File: src/rtl/fetch_pkg.sv
// Shared types and constants for the instruction-fetch stage.
package fetch_pkg;

    localparam logic [63:0] RESET_PC_DEFAULT = 64'h0000_0000_8000_0000;

    typedef enum logic [1:0] {
        REQ  = 2'd0,
        WAIT = 2'd1,
        HOLD = 2'd2
    } fetch_state_t;

    typedef struct packed {
        logic [63:0] pc;
        logic [31:0] instr;
        logic        misalign;
    } fetch_out_t;

    function automatic logic is_misaligned(input logic [63:0] addr);
        return addr[1:0] != 2'b00;
    endfunction

endpackage

File: src/rtl/fetch_unit.sv
// Instruction-fetch stage: owns the PC, issues one bus request per PC and
// buffers the returned instruction toward decode, honouring redirects anywhere.
module fetch_unit
    import fetch_pkg::*;
#(
    parameter logic [63:0] RESET_PC = RESET_PC_DEFAULT
) (
    input  logic        clk,
    input  logic        resetn,
    input  logic [63:0] next_pc,
    input  logic        redirect,
    output logic [63:0] pc,
    output logic [63:0] pc_plus4,
    output logic        ireq_valid,
    output logic [63:0] ireq_addr,
    input  logic        ireq_ready,
    input  logic        iresp_valid,
    input  logic [31:0] iresp_data,
    output logic        if_valid,
    output logic [63:0] if_pc,
    output logic [31:0] if_instr,
    output logic        if_misalign,
    input  logic        if_ready
);

    fetch_state_t state_r;
    logic [63:0]  pc_r;
    logic         discard_r;
    logic         if_valid_r;
    fetch_out_t   buf_r;
    logic         misalign_s;
    logic         req_s;

    assign misalign_s  = is_misaligned(pc_r);
    assign req_s       = (state_r == REQ) && !misalign_s;

    assign pc          = pc_r;
    assign pc_plus4    = pc_r + 64'd4;
    assign ireq_valid  = req_s;
    assign ireq_addr   = pc_r;
    assign if_valid    = if_valid_r;
    assign if_pc       = buf_r.pc;
    assign if_instr    = buf_r.instr;
    assign if_misalign = buf_r.misalign;

    // Fetch FSM, PC register, discard flag and decode buffer.
    always_ff @(posedge clk or negedge resetn) begin
        if (!resetn) begin
            state_r    <= REQ;
            pc_r       <= RESET_PC;
            discard_r  <= 1'b0;
            if_valid_r <= 1'b0;
            buf_r      <= '0;
        end else begin
            case (state_r)
                REQ: begin
                    if (redirect) begin
                        pc_r <= next_pc;
                        // An accepted old request still returns data; mark it to be thrown away.
                        if (req_s && ireq_ready) begin
                            state_r   <= WAIT;
                            discard_r <= 1'b1;
                        end else begin
                            state_r <= REQ;
                        end
                    end else if (misalign_s) begin
                        buf_r      <= '{pc: pc_r, instr: 32'h0, misalign: 1'b1};
                        if_valid_r <= 1'b1;
                        state_r    <= HOLD;
                    end else if (ireq_ready) begin
                        state_r <= WAIT;
                    end else begin
                        state_r <= REQ;
                    end
                end
                WAIT: begin
                    if (redirect) begin
                        pc_r <= next_pc;
                        if (iresp_valid) begin
                            discard_r <= 1'b0;
                            state_r   <= REQ;
                        end else begin
                            discard_r <= 1'b1;
                            state_r   <= WAIT;
                        end
                    end else if (iresp_valid) begin
                        if (discard_r) begin
                            discard_r <= 1'b0;
                            state_r   <= REQ;
                        end else begin
                            buf_r      <= '{pc: pc_r, instr: iresp_data, misalign: 1'b0};
                            if_valid_r <= 1'b1;
                            state_r    <= HOLD;
                        end
                    end else begin
                        state_r <= WAIT;
                    end
                end
                HOLD: begin
                    if (redirect || if_ready) begin
                        pc_r       <= next_pc;
                        if_valid_r <= 1'b0;
                        state_r    <= REQ;
                    end else begin
                        state_r <= HOLD;
                    end
                end
                default: begin
                    state_r    <= REQ;
                    discard_r  <= 1'b0;
                    if_valid_r <= 1'b0;
                end
            endcase
        end
    end

endmodule

File: config.mk
export PLATFORM = ihp-sg13g2
export DESIGN_NAME = fetch_unit
export DESIGN_NICKNAME = d
export VERILOG_FILES = /design/src/rtl/fetch_pkg.sv /design/src/rtl/fetch_unit.sv
export SDC_FILE = /design/constraint.sdc
export NUM_CORES = 1
export LEC_CHECK = 0
export ABC_AREA = 1
export BUFFER_PORTS_ARGS = -buffer_cell sg13g2_buf_2
export CORE_ASPECT_RATIO = 1.2
export CORE_MARGIN = 22
export CORE_UTILIZATION = 25
export DETAILED_ROUTE_END_ITERATION = 10
export PLACE_DENSITY = 0.55
export SLEW_MARGIN = 10
export SYNTH_ARGS = -nofsm -noshare
export SYNTH_HDL_FRONTEND = slang
export SYNTH_SLANG_ARGS = --single-unit
File: constraint.sdc
create_clock -name clk -period 2.95 [get_ports clk]
set_clock_uncertainty 0.2 [all_clocks]
set_input_delay 0.295 -clock clk [delete_from_list [all_inputs] [get_ports clk]]
set_output_delay 0.295 -clock clk [all_outputs]
set_load 0.1 [all_outputs]
* Word level (Yosys, flattened, before mapping)
Cells that the tools add are included.
** Word-level totals
- Register bits after elaboration :: 165
- Output and inout port bits :: 291
- Word-level logic and storage cells :: 66
** Cells by class
- Reduce and logical (&&, ||, !) cells :: 13
- Add/sub/neg operators :: 1
- Eq/ne operators :: 12
- Bitwise operators :: 1
- Mux-type cells :: 32
** Operator list (number)
- 2-to-1 mux 97 bit :: 5
- case mux 97 bit (2 select lines) :: 1
- 2-to-1 mux 64 bit :: 2
- case mux 64 bit (2 select lines) :: 1
- adder 64 x 3 -> 64 bit, second input constant :: 1
- 2-to-1 mux 1 bit :: 14
- inequality test 2 bit, second input constant :: 7
- 2-to-1 mux 2 bit :: 6
- AND reduction 6 bit :: 2
- case mux 1 bit (3 select lines) :: 2
- case mux 2 bit (3 select lines) :: 1
- nonzero test 2 bit :: 3
- inequality test 2 x 1 -> 1 bit, second input constant :: 2
- AND reduction 4 bit :: 1
- inequality test 3 bit, second input constant :: 1
- AND reduction 3 bit :: 1
- == test 2 x 1 -> 1 bit, second input constant :: 1
- == test 2 bit, second input constant :: 1
- logical AND 1 bit :: 2
- zero test 2 bit :: 1
- OR reduction 2 bit :: 1
- zero test 1 bit :: 1
- logical OR 1 bit :: 1
- inverter 1 bit :: 1

* Longest topological paths before layout
- Depth after elaboration :: 7
- Mapped depth :: 15
- Depth with buffers taken out :: 13

* Worst setup path before layout
No wires, ideal clock.
- Path type :: flip-flop to output port
- Start :: reg pc_r[3] (netlist: ireq_addr[3])
- End :: out pc_plus4[62]
- Cell stages (with the launch flop) :: 16
- Arrival time :: 2.938 ns
- Data required time :: 2.455 ns
- Path buffers :: 2
- Slack :: -0.483 ns
- Path through :: dfrbpq_1 -> nand2_2 -> nor3_2 -> nand4_1 -> nor3_2 -> nand4_1 -> buf_4 -> nor3_2 -> nand4_1 -> buf_4 -> nor3_2 -> nand2_2 -> nor3_2 -> nand2_2 -> nor2_1 -> xnor2_1
** Between the ends
- Longest elaborated chain between the ends :: 1
** RTL lines
- from (decl) :: RTL line fetch_unit.sv:27 : logic [63:0] pc_r;
- from (signal assigned) :: RTL line fetch_unit.sv:58 : pc_r <= next_pc;
- from (signal assigned) :: RTL line fetch_unit.sv:78 : pc_r <= next_pc;
- from (signal assigned) :: RTL line fetch_unit.sv:101 : pc_r <= next_pc;
- adder 64 x 3 -> 64 bit :: RTL line fetch_unit.sv:38 : assign pc_plus4 = pc_r + 64'd4;
- to (decl) :: RTL line fetch_unit.sv:13 : output logic [63:0] pc_plus4,
No other way between the ends.

* Final worst setup path
- Start :: reg pc_r[3] (netlist: ireq_addr[3])
- End :: out pc_plus4[59]
The elaborated chain is that of the path after synthesis.

==> metrics.md <==
| Metric | Value |
|---|---|
| Inst Count DP | `1273` |
| Combinational power share | `58.5%` |
| CP top delay family | `simple AND/OR/NAND/NOR gates` |
| Reg clk slew, reported paths | `30 ps` |
| Setup repair after global routing missed its margin | `true` |
| Area growth syn-to-layout | `60.0%` |
| Power consumption | `17.5 mW` |
| Avg WL per Cell | `between 30 and 40 um` |
| Worst path bufs/invs | `5` |
| Setup slack after layout | `-79.7 ps` |
| Detailed placement HPWL | `37.2 mm` |
| Internal | `8.27 mW` |
| # port buffers | `392` |
| Tot GR Track Use | `7.55%` |
| # rows | `around 70` |
| IO Count | `393` |
| Period utilization | `103%` |
| Crit-path most repeated cell | `nor3_2` |
| Failing checks | `fanout limit, setup timing` |
| Worst-Margin Slew | `309 ps` |
| CP Capture Type | `primary output` |
| Global route overflow | `0` |
| Synthesized Nets | `1003` |
| P per Cell Area | `776 nW/um2` |
| Max_slew headroom | `87.7%` |
| Syn Area/Cell | `15.6 um2` |
| Total core area | `55500 um2` |
| Max_cap viols | `0` |
| First-pass GRT wire length | `66.3 mm` |
| Sw Share | `52.7%` |
| Vias in the first global route | `approximately 8.3k` |
| DR DRC count | `0` |
| TNS Setup | `-444 ps` |
| DRT Pass-1 Iters | `4` |
| CP Data Required Time | `2460 ps` |
| Top_reg_cell synth | `dfrbpq_1` |
| Antenna-violating nets left | `0` |
| Layout cell share with drive strength beyond 1 | `34.8%` |
| Worst-path cell chain | `nand2_2, nor3_2, nand4_1, nor3_2, nand4_1, buf_4, nor3_2, nand4_1, buf_4, nor3_2, nand2_2, buf_2, nor4_2, buf_2, nand2_2, xnor2_1, buf_16` |
| Lkg Pwr | `between 2000 and 2500 nW` |
| Post-Layout Cell Count | `1465` |
| Place WS | `-185 ps` |
| Finish-stage setup viols | `10` |
| DIE HEIGHT | `304 um` |
| Commonest non-fill, non-tap cell in the layout | `buf_2` |
| CTS tree | `built` |
| Clock power share | `13.7%` |
| Nets@finish | `around 1.6k` |
| Status | `complete, but fails checks` |
| # Taps | `0` |
| Area post-placement | `18800 um2` |
| Final hold vios | `0` |
| Initial antenna violation count | `0` |
| Fmax | `330 MHz` |
| Clock period minus worst slack | `slightly above 3000 ps` |
| CTS max path bufs | `3` |
| Syn Inst Count | `901` |
| Largest net degree at the start of global routing | `17` |
| Yosys warnings | `1` |
| WHS | `about 64 ps` |
| Flip-flop and latch count after synthesis | `~170` |
| Post-synth cell types | `24` |
| Initial DRC count | `242` |
| Maximum fanout along the worst path | `3` |
| WL final | `~46 mm` |
| Reg power frac | `around 28%` |
| Final RePlAce weighted congestion | `0.616` |
| Switch Pwr | `9.20 mW` |
| Clock sink count | `165` |
| Worst VDD drop | `approximately 27 mV` |
| Commonest cells after routing, fill and taps aside | `buf_2, nand2_1, o21ai_1` |
| Num CTS Buffers | `49` |
| Pins over their fanout limit | `1` |
| Worst-Skew Late Latency | `380 ps` |
| Share of the yosys chip area belonging to registers | `57.5%` |
| Vias per cell | `around 5.4` |
| CP startpoint kind | `flop` |
| Hold crit path type | `input port to flop` |
| Critical Path Max Stage Delay | `190 ps` |
| Cell area after synthesis | `14100 um2` |
| H-tree Lvls | `5` |
| Clock root cell | `buf_8` |
| Die area | `79200 um2` |
| CP max-delay cell | `dfrbpq_2` |
| Post-route cell area | `about 23000 um2` |
| WP data arrival | `2530 ps` |
| Via count | `~7.9k` |
| Die Wd | `261 um` |
| # diodes | `0` |
| Fin. max-slew vios | `0` |
| Setup Crit Path Kind | `flop to primary output` |
| Post-route core utilization | `between 40% and 50%` |
| Filler cells | `3418` |
| R2R Setup Slk | `880 ps` |
| Initial Util | `25.3%` |
-- tightest hold or removal path: stages --
cell and delay, ps:
buf_2 60, inv_1 60, a21o_1 130, o21ai_1 60
-- flip-flops by register name, indices dropped and copies added, names as in the netlist --
name and count:
discard_r 1, if_instr 32, if_misalign 1, if_pc 64
if_valid 1, ireq_addr 64, state_r 2
-- power groups by stage --
stage,logic [mW],registers (mW),clock network [mW]
after global routing,10.6,4.94,2.55
after global placement,10.1,4.86,0
after CTS,10.2,4.86,2.45
after detailed placement,10.1,4.89,0
final,10.2,4.85,2.40
after floorplan,4.43,7.67,0
-- final timing paths --
kind                                   start      endpoint  cells past startpoint
min in group asynchronous             resetn     if_pc[45]                      2
worst min register to register     if_pc[58]     if_pc[58]                      2
worst max-delay path            ireq_addr[3]  pc_plus4[59]                     17
max in group asynchronous             resetn   if_instr[0]                      6
worst max register to register    state_r[0]   if_instr[6]                     10
worst min-delay path                redirect     discard_r                      4
-- repair_timing --
item,CTS,global route
setup buffers,24,14
hold buffers,102,0
endpoints found under the setup margin,32,36
cloned,0,0
gates resized for setup,20,22
pin swaps,29,31
hold endpoints to repair,100,0
-- final cells by class --
type                            instances  area, um2  area share [%]
Sequential cell                       165       8090            36.0
Timing Repair Buffer                  611       7480            33.3
Multi-Input combinational cell        513       4700            20.9
Clock buffer                           51       1520            6.75
Inverter                              120        680            3.02
Clock inverter                          5       27.2           0.121
-- synthesized netlist by cell type, types with 2 or more instances --
master | instances | area share, %
nand2_1 | 197 | 10
o21ai_1 | 167 | 11
dfrbpq_1 | 165 | 57
inv_1 | 115 | 4.4
buf_1 | 101 | 5.2
xnor2_1 | 41 | 4.2
nor2_1 | 30 | 1.5
a21oi_1 | 18 | 1.2
nor3_1 | 13 | 0.84
nand3_1 | 8 | 0.52
nor4_1 | 8 | 0.62
nand4_1 | 7 | 0.54
nor3_2 | 6 | 0.70
inv_2 | 5 | 0.26
nor2b_1 | 5 | 0.32
and2_1 | 3 | 0.19
nand2_2 | 3 | 0.23
a21o_1 | 2 | 0.18
buf_4 | 2 | 0.21
-- cells by family (layout without fill, tap and decap cells) --
logic type	count (synthesis)	in the layout	synth area share [%]
AND/OR/NAND/NOR	284	284	16.0
AO/OA/AOI/OAI	187	187	12.1
flip-flops	165	165	57.5
XOR/XNOR	42	42	4.33
buffers and inverters	223	787	10.1
-- layer usage --
metal | up-vias | track usage [%] | routed length [um]
Metal1 | 4071 | - | -
Metal2 | 3730 | 17.9 | 24000
Metal3 | 73 | 12.7 | 21500
Metal4 | 0 | 0.164 | 610
Metal5 | - | 0 | 0
No activity file was read; power rests on OpenSTA's default activity.
